Note: the PDK is modified. The flow below ran on ASAP7 with modified .lib files, in which the cells' delays, pin capacitances and power were randomly rescaled. The results are therefore not those of the original ASAP7. The other PDK files (.lef, .gds, wire RC) are unchanged.

File: src/rtl/priority_encoder_n.sv
// priority_encoder_n: registered N-input priority encoder with sticky request
// capture, a valid/ready output slot and fixed-priority or round-robin selection.
//
// Handshake: out_valid says encoded_out/grant_onehot name a pending channel.
// A transfer happens on a rising edge where out_valid and out_ready are both
// high. While out_valid is high and out_ready is low, the presented index is
// frozen, and a newer request cannot preempt it. out_valid never depends
// combinationally on out_ready.
module priority_encoder_n #(
    parameter int N       = 8,
    parameter int RR_MODE = 0,
    localparam int IDX_W  = $clog2(N)
) (
    input  logic             clk,
    input  logic             rst,
    input  logic [N-1:0]     req_in,
    input  logic             out_ready,
    output logic             out_valid,
    output logic [IDX_W-1:0] encoded_out,
    output logic [N-1:0]     grant_onehot,
    output logic [N-1:0]     pending,
    output logic             busy
);

    logic [N-1:0]     pending_q, pending_d;
    logic             valid_q, valid_d;
    logic [IDX_W-1:0] idx_q, idx_d;
    logic [IDX_W-1:0] ptr_q, ptr_d;

    logic             acc;
    logic [N-1:0]     grant_oh;
    logic [N-1:0]     clr_mask;
    logic [N-1:0]     cand;
    logic [IDX_W-1:0] sel;
    logic [IDX_W-1:0] sel_fix, sel_lo, sel_hi;
    logic             hit_hi;

    assign acc      = valid_q & out_ready;
    assign clr_mask = acc ? grant_oh : '0;
    // Only already-captured requests compete; a request arriving this cycle
    // waits one cycle before it can be selected.
    assign cand     = pending_q & ~clr_mask;

    // Decode the registered index into a one-hot grant, zero when idle.
    always_comb begin
        grant_oh = '0;
        for (int i = 0; i < N; i++) begin
            if (valid_q && (idx_q == IDX_W'(i))) begin
                grant_oh[i] = 1'b1;
            end
        end
    end

    // Pick the winner: highest index (fixed) or first index at/after ptr (RR).
    always_comb begin
        sel_fix = '0;
        sel_lo  = '0;
        sel_hi  = '0;
        hit_hi  = 1'b0;
        // Ascending scan: the last hit is the highest set index.
        for (int i = 0; i < N; i++) begin
            if (cand[i]) begin
                sel_fix = IDX_W'(i);
            end
        end
        // Descending scan: the last hit is the lowest set index overall (wrap
        // fallback) and the lowest set index at or above the pointer.
        for (int i = N - 1; i >= 0; i--) begin
            if (cand[i]) begin
                sel_lo = IDX_W'(i);
                if (IDX_W'(i) >= ptr_q) begin
                    sel_hi = IDX_W'(i);
                    hit_hi = 1'b1;
                end
            end
        end
        if (RR_MODE != 0) begin
            sel = hit_hi ? sel_hi : sel_lo;
        end else begin
            sel = sel_fix;
        end
    end

    // Next-state: sticky pending (set wins), output slot reload, RR pointer.
    always_comb begin
        pending_d = (pending_q & ~clr_mask) | req_in;
        valid_d   = valid_q;
        idx_d     = idx_q;
        ptr_d     = ptr_q;
        // The slot reloads only when empty or being emptied this edge.
        if (!valid_q || acc) begin
            if (|cand) begin
                valid_d = 1'b1;
                idx_d   = sel;
            end else begin
                valid_d = 1'b0;
            end
        end
        // The pointer moves just past the accepted channel, wrapping at N.
        if ((RR_MODE != 0) && acc) begin
            if (idx_q == IDX_W'(N - 1)) begin
                ptr_d = '0;
            end else begin
                ptr_d = idx_q + 1'b1;
            end
        end
    end

    // State registers with asynchronous clear.
    always_ff @(posedge clk or posedge rst) begin
        if (rst) begin
            pending_q <= '0;
            valid_q   <= 1'b0;
            idx_q     <= '0;
            ptr_q     <= '0;
        end else begin
            pending_q <= pending_d;
            valid_q   <= valid_d;
            idx_q     <= idx_d;
            ptr_q     <= ptr_d;
        end
    end

    assign out_valid    = valid_q;
    assign encoded_out  = idx_q;
    assign grant_onehot = grant_oh;
    assign pending      = pending_q;
    assign busy         = (|pending_q) | valid_q;

endmodule

File: config.mk
export PLATFORM = asap7
export DESIGN_NAME = priority_encoder_n
export DESIGN_NICKNAME = d
export VERILOG_FILES = /design/src/rtl/priority_encoder_n.sv
export SDC_FILE = /design/constraint.sdc
export NUM_CORES = 1
export LEC_CHECK = 0
export BC_NLDM_LIB_FILES = /design/modified/asap7sc7p5t_AO_RVT_FF_nldm_211120.lib /design/modified/asap7sc7p5t_INVBUF_RVT_FF_nldm_220122.lib /design/modified/asap7sc7p5t_OA_RVT_FF_nldm_211120.lib /design/modified/asap7sc7p5t_SIMPLE_RVT_FF_nldm_211120.lib /design/modified/asap7sc7p5t_SEQ_RVT_FF_nldm_220123.lib
export BUFFER_PORTS_ARGS = -buffer_cell BUFx2_ASAP7_75t_R
export CORE_ASPECT_RATIO = 1.2
export CORE_MARGIN = 2
export CORE_UTILIZATION = 50
export CORNER = BC
export DETAILED_ROUTE_END_ITERATION = 8
export GPL_ROUTABILITY_DRIVEN = 0
export PLACE_DENSITY = 0.92
export REMOVE_ABC_BUFFERS = 1
export SLEW_MARGIN = 20
export SYNTH_ARGS = -nofsm -noshare
export SYNTH_HDL_FRONTEND = slang
export SYNTH_SLANG_ARGS = --single-unit
File: constraint.sdc
# times in ps, capacitances in fF
create_clock -name clk -period 170 [get_ports clk]
set_clock_uncertainty 5 [all_clocks]
set_input_delay 25.5 -clock clk [delete_from_list [all_inputs] [get_ports clk]]
set_output_delay 25.5 -clock clk [all_outputs]
set_load 1 [all_outputs]
File: asap7_excerpts/config.mk
# Excerpt of asap7/config.mk
# A value set with ?= is a default, which the design's own settings replace.
export DONT_USE_CELLS          = *x1p*_ASAP7* *xp*_ASAP7*
export DONT_USE_CELLS          += SDF* ICG*
export IO_PLACER_H             ?= M4
export IO_PLACER_V             ?= M5
export MIN_ROUTING_LAYER       ?= M2
export MIN_CLK_ROUTING_LAYER   ?= M4
export MAX_ROUTING_LAYER       ?= M7
File: asap7_excerpts/tech.lef
# Excerpt of asap7/lef/asap7_tech_1x_201209.lef
LAYER M2
  TYPE ROUTING ;
  DIRECTION HORIZONTAL ;
  WIDTH 0.018 ;
  PITCH 0.045 0.036 ;
END M2
LAYER M3
  TYPE ROUTING ;
  DIRECTION VERTICAL ;
  PITCH 0.036 ;
  WIDTH 0.018 ;
END M3
LAYER M4
  TYPE ROUTING ;
  DIRECTION HORIZONTAL ;
  PITCH 0.048 ;
  WIDTH 0.024 ;
END M4
LAYER M5
  TYPE ROUTING ;
  DIRECTION VERTICAL ;
  PITCH 0.048 ;
  WIDTH 0.024 ;
END M5
LAYER M6
  TYPE ROUTING ;
  DIRECTION HORIZONTAL ;
  PITCH 0.064 ;
  WIDTH 0.032 ;
END M6
LAYER M7
  TYPE ROUTING ;
  DIRECTION VERTICAL ;
  PITCH 0.064 ;
  WIDTH 0.032 ;
  TYPE ROUTING ;
  DIRECTION VERTICAL ;
END M7
# Excerpt of asap7/lef/asap7sc7p5t_28_R_1x_220121a.lef
SITE asap7sc7p5t
  CLASS CORE ;
  SIZE 0.054 BY 0.270 ;
END asap7sc7p5t
File: asap7_excerpts/setRC.tcl
# Excerpt of asap7/setRC.tcl
# Resistance in kohm and capacitance in fF, per um of wire. Final timing uses extracted values instead.
set_layer_rc -layer M2 -resistance 4.62311E-02 -capacitance 1.84542E-01
set_layer_rc -layer M3 -resistance 3.63251E-02 -capacitance 1.53955E-01
set_layer_rc -layer M4 -resistance 2.03083E-02 -capacitance 1.89434E-01
set_layer_rc -layer M5 -resistance 1.93005E-02 -capacitance 1.71593E-01
set_layer_rc -layer M6 -resistance 1.18619E-02 -capacitance 1.76146E-01
set_layer_rc -layer M7 -resistance 1.25311E-02 -capacitance 1.47030E-01
set_wire_rc -signal -resistance 3.23151E-02 -capacitance 1.73323E-01
set_wire_rc -clock -resistance 5.13971E-02 -capacitance 1.44549E-01
File: asap7_excerpts/modified/cells.lib
/* modified .lib: these are not the original PDK's values */
/* An excerpt, not the whole library; the values are the modified ones that the flow read. It holds,
   for a selection of cell families, the type with the most instances after synthesis (run 1). Some
   cells of the worst setup path after layout (run 1) are included. Some of that path's arcs have
   their delay table, with only the index points near the path's slews and loads. Of an arc's
   conditions, only those that set its delay on the path are kept. Further tables are examples, with
   their first few index points only. All files have the units and conditions of the first.
   Everything else is left out. */
/* /design/modified/asap7sc7p5t_AO_RVT_FF_nldm_211120.lib (modified) */
library (asap7sc7p5t_AO_RVT_FF_nldm_211120) {
  delay_model : table_lookup;
  capacitive_load_unit (1,ff);
  leakage_power_unit : "1pW";
  time_unit : "1ps";
  voltage_unit : "1V";
  nom_voltage : 0.77;
  lu_table_template (delay_template_7x7_x1) {
    variable_1 : input_net_transition;
    variable_2 : total_output_net_capacitance;
  }
  power_lut_template (power_template_7x7_x1) {
    variable_1 : input_transition_time;
    variable_2 : total_output_net_capacitance;
  }
  cell (AO21x1_ASAP7_75t_R) {
    area : 0.08748;
    leakage_power () {
      value : 78.7345;
    }
    pin (Y) {
      direction : output;
      function : "(A1 * A2) + (B)";
      timing () {
        related_pin : "A1";
        timing_sense : positive_unate;
        timing_type : combinational;
        cell_rise (delay_template_7x7_x1) {
          index_1 ("10, 20");
          index_2 ("1.44, 2.88, 5.76, 11.52");
          values ( \
            "9.58241, 12.1, 16.8593, 26.2421", \
            "10.5076, 13.0521, 17.8358, 27.2281" \
          );
        }
      }
      internal_power () {
        related_pin : "B";
        when : "(!A1 * !A2)";
        rise_power (power_template_7x7_x1) {
          index_1 ("5, 10, 20");
          index_2 ("0.72, 1.44");
          values ( \
            "0.171897, 0.179984", \
            "0.163643, 0.170298", \
            "0.15881, 0.164842" \
          );
        }
      }
    }
    pin (A1) {
      direction : input;
      capacitance : 0.545607;
    }
    pin (A2) {
      direction : input;
      capacitance : 0.558072;
    }
    pin (B) {
      direction : input;
      capacitance : 0.558327;
    }
  }
  cell (AOI211x1_ASAP7_75t_R) {
    area : 0.17496;
    pin (Y) {
      direction : output;
      function : "(!A1 * !B * !C) + (!A2 * !B * !C)";
      timing () {
        related_pin : "A2";
        timing_sense : negative_unate;
        timing_type : combinational;
        cell_fall (delay_template_7x7_x1) {
          index_1 ("5, 10, 20");
          index_2 ("0.72, 1.44, 2.88");
          values ( \
            "7.18258, 9.06626, 12.7211", \
            "8.00141, 9.94102, 13.5618", \
            "9.88819, 11.7732, 15.4723" \
          );
        }
      }
    }
    pin (A1) {
      direction : input;
      capacitance : 0.805878;
    }
    pin (A2) {
      direction : input;
      capacitance : 0.87736;
    }
    pin (B) {
      direction : input;
      capacitance : 0.858064;
    }
    pin (C) {
      direction : input;
      capacitance : 0.932518;
    }
  }
  cell (AOI22x1_ASAP7_75t_R) {
    area : 0.1458;
    pin (Y) {
      direction : output;
      function : "(!A1 * !B1) + (!A1 * !B2) + (!A2 * !B1) + (!A2 * !B2)";
      timing () {
        related_pin : "B1";
        timing_sense : negative_unate;
        timing_type : combinational;
        when : "(!A1 * A2 * B2)";
        cell_rise (delay_template_7x7_x1) {
          index_1 ("5, 10, 20");
          index_2 ("0.72, 1.44");
          values ( \
            "5.79224, 6.94512", \
            "6.55793, 7.71398", \
            "7.86365, 9.14159" \
          );
        }
      }
    }
    pin (A1) {
      direction : input;
      capacitance : 1.05504;
    }
    pin (A2) {
      direction : input;
      capacitance : 1.17476;
    }
    pin (B1) {
      direction : input;
      capacitance : 0.970807;
    }
    pin (B2) {
      direction : input;
      capacitance : 1.09873;
    }
  }
}
/* /design/modified/asap7sc7p5t_INVBUF_RVT_FF_nldm_220122.lib (modified) */
library (asap7sc7p5t_INVBUF_RVT_FF_nldm_211120) {
  lu_table_template (delay_template_7x7_x1) {
    variable_1 : input_net_transition;
    variable_2 : total_output_net_capacitance;
  }
  cell (BUFx3_ASAP7_75t_R) {
    area : 0.08748;
    leakage_power () {
      value : 131.77;
    }
    pin (Y) {
      direction : output;
      function : "A";
      timing () {
        related_pin : "A";
        timing_sense : positive_unate;
        timing_type : combinational;
        cell_fall (delay_template_7x7_x1) {
          index_1 ("20, 40, 80");
          index_2 ("5.76, 11.52");
          values ( \
            "11.0219, 13.5244", \
            "13.5349, 16.0866", \
            "17.0534, 19.6649" \
          );
        }
      }
    }
    pin (A) {
      direction : input;
      capacitance : 0.748994;
    }
  }
  cell (INVx1_ASAP7_75t_R) {
    area : 0.04374;
    leakage_power () {
      value : 35.5517;
    }
    pin (Y) {
      direction : output;
      function : "!A";
      timing () {
        related_pin : "A";
        timing_sense : negative_unate;
        timing_type : combinational;
        cell_rise (delay_template_7x7_x1) {
          index_1 ("5, 10");
          index_2 ("0.72, 1.44");
          values ( \
            "5.0451, 6.96343", \
            "6.48081, 8.59696" \
          );
        }
      }
    }
    pin (A) {
      direction : input;
      capacitance : 0.840971;
    }
  }
}
/* /design/modified/asap7sc7p5t_OA_RVT_FF_nldm_211120.lib (modified) */
library (asap7sc7p5t_OA_RVT_FF_nldm_211120) {
  lu_table_template (delay_template_7x7_x1) {
    variable_1 : input_net_transition;
    variable_2 : total_output_net_capacitance;
  }
  cell (OAI21x1_ASAP7_75t_R) {
    area : 0.11664;
    leakage_power () {
      value : 59.5235;
    }
    pin (Y) {
      direction : output;
      function : "(!A1 * !A2) + (!B)";
      timing () {
        related_pin : "A1";
        timing_sense : negative_unate;
        timing_type : combinational;
        cell_rise (delay_template_7x7_x1) {
          index_1 ("5, 10");
          index_2 ("0.72, 1.44, 2.88");
          values ( \
            "7.47162, 9.34924, 12.9821", \
            "8.94693, 10.7951, 14.439" \
          );
        }
      }
    }
    pin (A1) {
      direction : input;
      capacitance : 1.06572;
    }
    pin (A2) {
      direction : input;
      capacitance : 0.927871;
    }
    pin (B) {
      direction : input;
      capacitance : 1.18585;
    }
  }
}
/* /design/modified/asap7sc7p5t_SIMPLE_RVT_FF_nldm_211120.lib (modified) */
library (asap7sc7p5t_SIMPLE_RVT_FF_nldm_250407) {
  lu_table_template (delay_template_7x7) {
    variable_1 : input_net_transition;
    variable_2 : total_output_net_capacitance;
  }
  power_lut_template (power_template_7x7) {
    variable_1 : input_transition_time;
    variable_2 : total_output_net_capacitance;
  }
  cell (AND2x2_ASAP7_75t_R) {
    area : 0.08748;
    cell_leakage_power : 58.4893;
    leakage_power () {
      value : 58.4893;
    }
    pin (Y) {
      direction : output;
      function : "(A * B)";
      internal_power () {
        related_pin : "B";
        rise_power (power_template_7x7) {
          index_1 ("5, 10");
          index_2 ("1.44, 2.88");
          values ( \
            "0.981706, 1.01449", \
            "0.966861, 0.995517" \
          );
        }
      }
    }
    pin (A) {
      direction : input;
      capacitance : 0.672977;
    }
    pin (B) {
      direction : input;
      capacitance : 0.686643;
    }
  }
  cell (AND3x2_ASAP7_75t_R) {
    area : 0.10206;
    pin (Y) {
      direction : output;
      function : "(A * B * C)";
      timing () {
        related_pin : "B";
        timing_sense : positive_unate;
        timing_type : combinational;
        cell_rise (delay_template_7x7) {
          index_1 ("10, 20");
          index_2 ("2.88, 5.76, 11.52");
          values ( \
            "20.9759, 25.1522, 32.4029", \
            "22.6963, 26.8635, 34.1123" \
          );
        }
      }
    }
    pin (A) {
      direction : input;
      capacitance : 0.77841;
    }
    pin (B) {
      direction : input;
      capacitance : 0.728679;
    }
    pin (C) {
      direction : input;
      capacitance : 0.768166;
    }
  }
  cell (NAND2x1_ASAP7_75t_R) {
    area : 0.08748;
    cell_leakage_power : 39.4323;
    leakage_power () {
      value : 39.4323;
    }
    pin (Y) {
      direction : output;
      function : "(!A) + (!B)";
      timing () {
        related_pin : "A";
        timing_sense : negative_unate;
        timing_type : combinational;
        cell_rise (delay_template_7x7) {
          index_1 ("5, 10");
          index_2 ("0.72, 1.44");
          values ( \
            "5.42846, 6.83004", \
            "6.57579, 7.98574" \
          );
        }
      }
    }
    pin (A) {
      direction : input;
      capacitance : 0.981872;
    }
    pin (B) {
      direction : input;
      capacitance : 0.9833;
    }
  }
  cell (NOR2x1_ASAP7_75t_R) {
    area : 0.08748;
    cell_leakage_power : 40.3682;
    leakage_power () {
      value : 40.3682;
    }
    pin (Y) {
      direction : output;
      function : "(!A * !B)";
    }
    pin (A) {
      direction : input;
      capacitance : 1.31822;
    }
    pin (B) {
      direction : input;
      capacitance : 1.33607;
    }
  }
  cell (NOR2x2_ASAP7_75t_R) {
    area : 0.1458;
    pin (Y) {
      direction : output;
      function : "(!A * !B)";
      timing () {
        related_pin : "A";
        timing_sense : negative_unate;
        timing_type : combinational;
        cell_rise (delay_template_7x7) {
          index_1 ("5, 10");
          index_2 ("1.44, 2.88, 5.76, 11.52");
          values ( \
            "4.09782, 5.25474, 7.51374, 11.9822", \
            "4.8189, 6.01608, 8.28882, 12.7715" \
          );
        }
      }
    }
    pin (A) {
      direction : input;
      capacitance : 2.55106;
    }
    pin (B) {
      direction : input;
      capacitance : 2.69416;
    }
  }
  cell (OR2x2_ASAP7_75t_R) {
    area : 0.08748;
    cell_leakage_power : 80.0993;
    leakage_power () {
      value : 80.0993;
    }
    pin (Y) {
      direction : output;
      function : "(A) + (B)";
      timing () {
        related_pin : "A";
        timing_sense : positive_unate;
        timing_type : combinational;
        cell_rise (delay_template_7x7) {
          index_1 ("5, 10");
          index_2 ("1.44, 2.88, 5.76");
          values ( \
            "8.42738, 9.81701, 12.2667", \
            "9.3482, 10.7342, 13.1885" \
          );
        }
      }
    }
    pin (A) {
      direction : input;
      capacitance : 0.48226;
    }
    pin (B) {
      direction : input;
      capacitance : 0.480515;
    }
  }
  cell (TIEHIx1_ASAP7_75t_R) {
    area : 0.04374;
    cell_leakage_power : 0.994573;
    leakage_power () {
      value : 0.994573;
    }
    pin (H) {
      direction : output;
      function : "1";
    }
  }
}
/* /design/modified/asap7sc7p5t_SEQ_RVT_FF_nldm_220123.lib (modified) */
library (asap7sc7p5t_SEQ_RVT_FF_nldm_220123) {
  lu_table_template (delay_template_7x7) {
    variable_1 : input_net_transition;
    variable_2 : total_output_net_capacitance;
  }
  power_lut_template (passive_power_template_7x1) {
    variable_1 : input_transition_time;
  }
  cell (DFFASRHQNx1_ASAP7_75t_R) {
    area : 0.37908;
    leakage_power () {
      value : 99.1489;
    }
    pin (QN) {
      direction : output;
      function : "IQN";
      timing () {
        related_pin : "CLK";
        timing_sense : non_unate;
        timing_type : rising_edge;
        cell_fall (delay_template_7x7) {
          index_1 ("5, 10, 20");
          index_2 ("2.88, 5.76, 11.52");
          values ( \
            "40.6782, 49.0592, 62.5754", \
            "42.0162, 50.3947, 63.9103", \
            "44.4562, 52.8351, 66.3484" \
          );
        }
      }
    }
    pin (CLK) {
      direction : input;
      capacitance : 0.633972;
      internal_power () {
        when : "(!D * !RESETN * !SETN * !QN)";
        rise_power (passive_power_template_7x1) {
          index_1 ("5, 10");
          values ( \
            "0.44154, 0.435151" \
          );
        }
      }
    }
    pin (D) {
      direction : input;
      capacitance : 0.785521;
    }
    pin (RESETN) {
      direction : input;
      capacitance : 1.01167;
    }
    pin (SETN) {
      direction : input;
      capacitance : 1.46722;
    }
    ff (IQN,IQNN) {
      clear : "!SETN";
      clocked_on : "CLK";
      next_state : "!D";
      preset : "!RESETN";
    }
  }
}
The following results are with the modified .lib, not the original.
[Use of the excerpt's cells after synthesis (run 1)]
Cells by type
  INVx1: count 13, total area 0.569 um^2
  DFFASRHQNx1: count 12, total area 4.549 um^2
  AND2x2: count 11, total area 0.962 um^2
  AO21x1: count 10, total area 0.875 um^2
  OR2x2: count 7, total area 0.612 um^2
  NAND2x1: count 3, total area 0.262 um^2
  OAI21x1: count 2, total area 0.233 um^2
  AND3x2: count 2, total area 0.204 um^2
  BUFx3: count 2, total area 0.175 um^2
  NOR2x1: count 2, total area 0.175 um^2
  AOI211x1: count 1, total area 0.175 um^2
  AOI22x1: count 1, total area 0.146 um^2
  NOR2x2: count 1, total area 0.146 um^2
  TIEHIx1: count 1, total area 0.044 um^2
  types not in the excerpt (13): count 26, total area 2.756 um^2
  all cells: count 94, total area 11.883 um^2

[Slew, load and delay along the final worst setup path (run 1)]
Extracted parasitics: loads include the wires, and delays are computed at the effective capacitance, not at the whole load.
Launch
  kind: flip-flop to flip-flop
  clock arrival at the launching flip-flop: 16.0 ps
Arc by arc
  DFFASRHQNx1: timing arc CLK to QN, edges rise to fall, wire delay to the input 0.0 ps, input transition 10.4 ps, fanout 4, load capacitance 3.23 fF, arc delay 43.0 ps, arrival at the output 59.0 ps
  BUFx3: timing arc A to Y, edges fall to fall, wire delay to the input 0.2 ps, input transition 25.4 ps, fanout 4, load capacitance 5.82 fF, arc delay 11.6 ps, arrival at the output 70.8 ps
  NOR2x2: timing arc A to Y, edges fall to rise, wire delay to the input 0.4 ps, input transition 7.3 ps, fanout 5, load capacitance 4.01 fF, arc delay 6.4 ps, arrival at the output 77.5 ps
  AND2x2: timing arc B to Y, edges rise to rise, wire delay to the input 0.2 ps, input transition 10.1 ps, fanout 6, load capacitance 5.02 fF, arc delay 18.4 ps, arrival at the output 96.1 ps
  AO21x1: timing arc A1 to Y, edges rise to rise, wire delay to the input 0.7 ps, input transition 17.1 ps, fanout 4, load capacitance 3.98 fF, arc delay 14.5 ps, arrival at the output 111.3 ps
  AND3x2: timing arc B to Y, edges rise to rise, wire delay to the input 0.2 ps, input transition 17.0 ps, fanout 4, load capacitance 3.55 fF, arc delay 23.1 ps, arrival at the output 134.5 ps
  AOI211x1: timing arc A2 to Y, edges rise to fall, wire delay to the input 0.2 ps, input transition 14.5 ps, fanout 1, load capacitance 1.17 fF, arc delay 10.0 ps, arrival at the output 144.8 ps
  AOI22x1: timing arc B1 to Y, edges fall to rise, wire delay to the input 0.1 ps, input transition 13.0 ps, fanout 1, load capacitance 1.08 fF, arc delay 7.5 ps, arrival at the output 152.4 ps
End of the path
  arrival time: 152.5 ps
  required time: 168.9 ps
  path slack: 16.3 ps

The following results are with the modified .lib, not the original.
==> impl_metrics.env, run 1 <==
export IMPL_p_clk_share_pct=27.5
export IMPL_start_util_pct=53.0
export IMPL_dr_max_layer_used="M5"
export IMPL_port_buffer_count=31
export IMPL_relSlewSlack_pct=73.2
export IMPL_synth_area_um2=11.9
export IMPL_clk_latency_ps=16
export IMPL_period_share_pct=90.4
export IMPL_combinationalPowerShare_pct=32.4
export IMPL_cp_cell_sequence="BUFx3, NOR2x2, AND2x2, AO21x1, AND3x2, AOI211x1, AOI22x1"
export IMPL_netlist_top_cells_area="DFFASRHQNx1, AND2x2, AO21x1"
export IMPL_crit_path_end_kind="register"
export IMPL_cts_sinks=12
export IMPL_yosys_warnings=1
export IMPL_synthDistinctLibCells=27
export IMPL_wl_per_cell_um=1.53
export IMPL_numCtsBuffers=3
export IMPL_grt_pass1_wl_um=450
export IMPL_cts_reportedPaths_clkPinSlew_ps=10
export IMPL_synthArstFlopShare_pct=100
export IMPL_io_pins=32
export IMPL_worstSetupStartpoint="encoded_out[2]"
export IMPL_die_w_um=8.45
export IMPL_critical_path_arrival_ps=153
export IMPL_leakagePower_nw=8.49
export IMPL_hp_class="in -> reg"
export IMPL_drtPass1Iterations=2
export IMPL_drc=0
export IMPL_outcome="finished, final reports clean"
export IMPL_holdCritStartpoint="req_in[3]"
export IMPL_drive_above_1_share_pct=48.6
export IMPL_p_int_uw=253
export IMPL_r2r_start="encoded_out[2]"
export IMPL_dp_hpwl_um=241
export IMPL_synth_ff_type="DFFASRHQNx1"
export IMPL_fin_util_pct=72.4
export IMPL_switching_share_pct=28.6
export IMPL_row_count=19
export IMPL_crit_type="reg -> reg"
export IMPL_wl_m3_um=127
export IMPL_crit_family="simple AND/OR/NAND/NOR gates"
export IMPL_finalSetupViolCount=0
export IMPL_r2r_cells=7
export IMPL_coreArea_um2=22.4
export IMPL_syn_area_per_cell_um2=0.126
export IMPL_wirelength_um=276
export IMPL_grt_pass1_vias=944
export IMPL_cp_num_buf_inv=1
export IMPL_cts_tree="done"
export IMPL_synth_top_area_cell="DFFASRHQNx1"
export IMPL_tns_ps=0
export IMPL_diodes=0
export IMPL_ant_nets=0
export IMPL_fmax_ghz=6.51
export IMPL_pwr_share_seq_pct=40.1
export IMPL_final_hold_viol_count=0
export IMPL_slowest_delay_ps=43
export IMPL_synthToLayoutAreaGrowth_pct=36.7
export IMPL_cp_slowest_cell="DFFASRHQNx1"
export IMPL_worstHoldEndpoint="pending[3]"
export IMPL_ir_drop_v=0.00561
export IMPL_crit_required_ps=169
export IMPL_postCtsHoldBufs=0
export IMPL_synth_top_area_share_pct=38.3
export IMPL_cp_max_fo=6
export IMPL_clock_path_buffers=2
export IMPL_ys_seq_area_share_pct=38.3
export IMPL_r2r_setup_slack_ps=16
export IMPL_nFillCells=126
export IMPL_wl_m4_um=31
export IMPL_hold_path_depth=2
export IMPL_vias=1010
export IMPL_vias_per_cell=5.61
export IMPL_p_sw_uw=101
export IMPL_fin_nets=154
export IMPL_h_tree_depth=1
export IMPL_power_density_nw_per_um2=21800
export IMPL_postCtsResizedCells=0
export IMPL_die_h_um=9.34
export IMPL_slew_viol_final=0
export IMPL_grt_setup_unrepaired="false"
export IMPL_tightest_slew_ps=85.7
export IMPL_period_needed_ps=154
export IMPL_drt_iter0_drc=14
export IMPL_syn_inst=94
export IMPL_overflow=0
export IMPL_ys_ff_latch=12
export IMPL_grt_start_max_net_pins=13
export IMPL_wl_m2_um=99
export IMPL_r2r_end="encoded_out[0]"
export IMPL_postCtsSetupBuffers=0
export IMPL_grt_usage_pct=4.44
export IMPL_root_buffer="BUFx2"
export IMPL_die_area_um2=78.9
export IMPL_start_kind="register"
export IMPL_maxCapViolations=0
[worst max path at each step]
stage | end | slack, ps | depth (start not counted)
floorplan | encoded_out[0] | 11 | 6
global placement | encoded_out[0] | 23 | 7
detailed placement | encoded_out[0] | 19 | 7
CTS | encoded_out[0] | 17 | 7
global route | encoded_out[0] | 12 | 7
finish | encoded_out[0] | 16 | 7
[worst reg2reg max path, stage by stage, from the launching register on]
cell and delay, ps:
DFFASRHQNx1 43, BUFx3 12, NOR2x2 7, AND2x2 19
AO21x1 15, AND3x2 23, AOI211x1 10, AOI22x1 8
[state kept, by name, indices dropped and copies added, names as in the netlist]
register and flops:
encoded_out 3, out_valid 1, pending 8
[synthesized netlist by cell type, types with 2 or more instances]
cell	n
OA21x2	2
AND3x1	5
OAI21x1	2
AND3x2	2
AND2x2	11
AOI21x1	6
INVx2	2
NOR2x1	2
AO21x1	10
INVx1	13
DFFASRHQNx1	12
OR2x2	7
AND4x1	3
NAND2x1	3
BUFx3	2
[area by class of cell]
cell class | count | area (um2) | area share (%)
timing repair buffer | 35 | 2.61 | 16.1
tie | 12 | 0.525 | 3.23
clock buffer | 4 | 0.335 | 2.06
sequential | 12 | 4.55 | 28.0
inverter | 17 | 0.875 | 5.39
tap | 38 | 1.11 | 6.82
multi-input combinational | 62 | 6.24 | 38.4
[logic make-up (layout without fill, tap and decap cells)]
family,after synthesis,in the layout,synth area share (%)
AND/OR/NAND/NOR,37,37,29.7
AO/OA/AOI/OAI,25,25,22.8
buffers and inverters,19,56,8.83
flip-flops,12,12,38.3
other,1,12,0.368
[layout by cell type (no fill, tap or decap), types with 2 or more instances in the layout]
master and count:
AND2x2 11, TIEHIx1 12, AOI21x1 6, OA21x2 2, BUFx3 4, AND3x2 2, AND4x1 3, BUFx2 34
DFFASRHQNx1 12, AO21x1 10, AND3x1 5, INVx2 2, INVx1 13, OR2x2 7, NAND2x1 3, OAI21x1 2
NOR2x1 2
[power groups by stage]
| stage | registers [mW] | clock network (mW) | logic (mW) |
|---|---|---|---|
| 2_1_floorplan | 0.150 | 0 | 0.0699 |
| 3_5_place_dp | 0.144 | 0 | 0.115 |
| 6_report | 0.142 | 0.0974 | 0.115 |
| 5_1_grt | 0.142 | 0.101 | 0.120 |
| 4_1_cts | 0.142 | 0.0986 | 0.116 |
| 3_3_place_gp | 0.144 | 0 | 0.114 |
[metrics by stage]
stage | power, mW | setup slack, ps | hold WS [ps] | instance area (um2) | instances
5_1_grt | 0.364 | 11.5 | 7.07 | 16.2 | 180
2_1_floorplan | 0.220 | 10.7 | 19.8 | 12.2 | 103
3_5_place_dp | 0.260 | 19.3 | 26.4 | 15.9 | 176
3_3_place_gp | 0.259 | 22.9 | 26.2 | 15.9 | 176
4_1_cts | 0.356 | 17.4 | 7.68 | 16.2 | 180
6_report | 0.354 | 16.3 | 7.97 | 16.2 | 180
[layer usage]
metal	track usage (%)	up-vias
M1	-	392
M2	9.01	523
M3	8.81	77
M4	1.87	18
M5	1.97	0
M6	0	0
M7	0	-
Power figures use the tool's default switching activity.
==> run 2: changes to the inputs <==
--- a/config.mk
+++ b/config.mk
@@ -9,11 +9,13 @@
 export BUFFER_PORTS_ARGS = -buffer_cell BUFx2_ASAP7_75t_R
 export CORE_ASPECT_RATIO = 1.2
 export CORE_MARGIN = 2
-export CORE_UTILIZATION = 50
+export CORE_UTILIZATION = 52
 export CORNER = BC
+export CTS_BUF_LIST = BUFx2_ASAP7_75t_R BUFx4_ASAP7_75t_R BUFx8_ASAP7_75t_R
+export CTS_CLUSTER_DIAMETER = 50
 export DETAILED_ROUTE_END_ITERATION = 8
 export GPL_ROUTABILITY_DRIVEN = 0
-export PLACE_DENSITY = 0.92
+export PLACE_DENSITY = 0.88
 export REMOVE_ABC_BUFFERS = 1
 export SLEW_MARGIN = 20
 export SYNTH_ARGS = -nofsm -noshare
The following results are with the modified .lib, not the original.
==> impl_metrics.env, run 2 (same netlist as run 1, synthesis figures left out) <==
export IMPL_outcome="finished, final reports clean"
export IMPL_crit_required_ps=140
export IMPL_period_share_pct=87.6
export IMPL_cts_sinks=12
export IMPL_crit_family="flip-flops"
export IMPL_die_h_um=9.24
export IMPL_root_buffer="BUFx2"
export IMPL_power_density_nw_per_um2=22900
export IMPL_relSlewSlack_pct=72.8
export IMPL_grt_setup_unrepaired="false"
export IMPL_leakagePower_nw=8.56
export IMPL_wl_per_cell_um=1.58
export IMPL_grt_pass1_wl_um=449
export IMPL_top_usage_layer="M3"
export IMPL_slew_viol_final=0
export IMPL_cp_num_buf_inv=2
export IMPL_grt_pass1_vias=952
export IMPL_h_tree_depth=1
export IMPL_fin_area_um2=16.2
export IMPL_finalSetupViolCount=0
export IMPL_placed_area_um2=15.8
export IMPL_largest_reg_flops=8
export IMPL_start_util_pct=57.3
export IMPL_use_m4_pct=2.44
export IMPL_synthToLayoutAreaGrowth_pct=36.7
export IMPL_die_w_um=8.36
export IMPL_fmax_ghz=6.71
export IMPL_clk_latency_ps=17
export IMPL_postCtsResizedCells=0
export IMPL_final_cell_mix="BUFx2, INVx1, DFFASRHQNx1, TIEHIx1, AND2x2"
export IMPL_final_common_cell="BUFx2"
export IMPL_nFillCells=120
export IMPL_ant_nets=0
export IMPL_postCtsSetupBuffers=0
export IMPL_crit_path_end_kind="output pin"
export IMPL_fin_nets=154
export IMPL_die_area_um2=77.2
export IMPL_worst_hold_slack_ps=7.56
export IMPL_m3_usage_pct=9.07
export IMPL_vias=986
export IMPL_maxCapViolations=0
export IMPL_cts_tree="done"
export IMPL_final_hold_viol_count=0
export IMPL_drive_above_1_share_pct=48.6
export IMPL_row_count=18
export IMPL_slowest_delay_ps=47
export IMPL_vias_per_cell=5.54
export IMPL_period_needed_ps=149
export IMPL_cp_cell_sequence="AND4x1, AND4x1, INVx1, BUFx2"
export IMPL_drc=0
export IMPL_cp_max_fo=5
export IMPL_cts_reportedPaths_clkPinSlew_ps=11
export IMPL_overflow=0
export IMPL_port_buffer_count=31
export IMPL_drt_iter0_drc=35
export IMPL_hp_class="in -> reg"
export IMPL_dp_hpwl_um=243
export IMPL_use_m2_pct=9.04
export IMPL_ir_drop_v=0.00661
export IMPL_coreArea_um2=20.7
export IMPL_wirelength_um=281
export IMPL_crit_type="reg -> out"
export IMPL_drtPass1Iterations=2
export IMPL_critical_path_arrival_ps=118
export IMPL_crit_path_frequent_cell="AND4x1"
export IMPL_numCtsBuffers=3
export IMPL_grt_usage_pct=4.62
export IMPL_clock_path_buffers=2
export IMPL_start_kind="register"
export IMPL_cp_slowest_cell="DFFASRHQNx1"
export IMPL_tns_ps=0
export IMPL_tightest_slew_ps=87.0
export IMPL_io_pins=32
export IMPL_diodes=0
export IMPL_postCtsHoldBufs=0
export IMPL_grt_start_max_net_pins=13
-- run 2: changes by cell type in the layout (fill, tap and decap cells not counted) --
cell,change
BUFx4f,-1
BUFx8,+1
-- run 2: power by group --
part           switching (mW)  total (mW)  internal, mW  leakage, nW
registers             0.00634       0.141         0.135        0.801
logic                  0.0522       0.115        0.0628         7.47
clock network          0.0439       0.116        0.0721        0.286
total                   0.103       0.373         0.270         8.56
-- run 2: path summary, 6_finish.rpt --
path                                     start             end  slack, ps  cells past startpoint
max in group asynchronous                  rst  encoded_out[0]        126                      2
worst max-delay path                pending[7]            busy         21                      4
worst min register to register  encoded_out[0]  encoded_out[0]         32                      2
worst max register to register       out_valid  encoded_out[0]         26                      7
min in group asynchronous                  rst      pending[2]         20                      2
worst min-delay path                 req_in[2]      pending[2]          8                      2
-- run 2: layout make-up --
type / instances / area, um2 / share of cell area (%)
multi-input cells: 62 / 6.24 / 38.4
flip-flops and latches: 12 / 4.55 / 28.0
repair buffers: 35 / 2.61 / 16.1
well taps: 36 / 1.05 / 6.46
inverters: 17 / 0.875 / 5.39
tie cells: 12 / 0.525 / 3.23
clock buffers: 4 / 0.394 / 2.42
-- run 2: per-layer routing --
metal / wire length (um) / vias to the layer above
M1: - / 392
M2: 101 / 502
M3: 133 / 73
M4: 31 / 19
M5: 15 / 0
M6: 0 / 0
M7: 0 / -
-- run 2: per-stage QoR --
step                setup WS (ps)  util [%]  power (mW)  std cells
floorplan                    10.7         -       0.220        103
global placement             30.3      76.4       0.259        174
detailed placement           28.6      76.4       0.260        174
CTS                          20.8      78.3       0.374        178
global route                 17.6      78.3       0.383        178
finish                       21.0      78.3       0.373        178
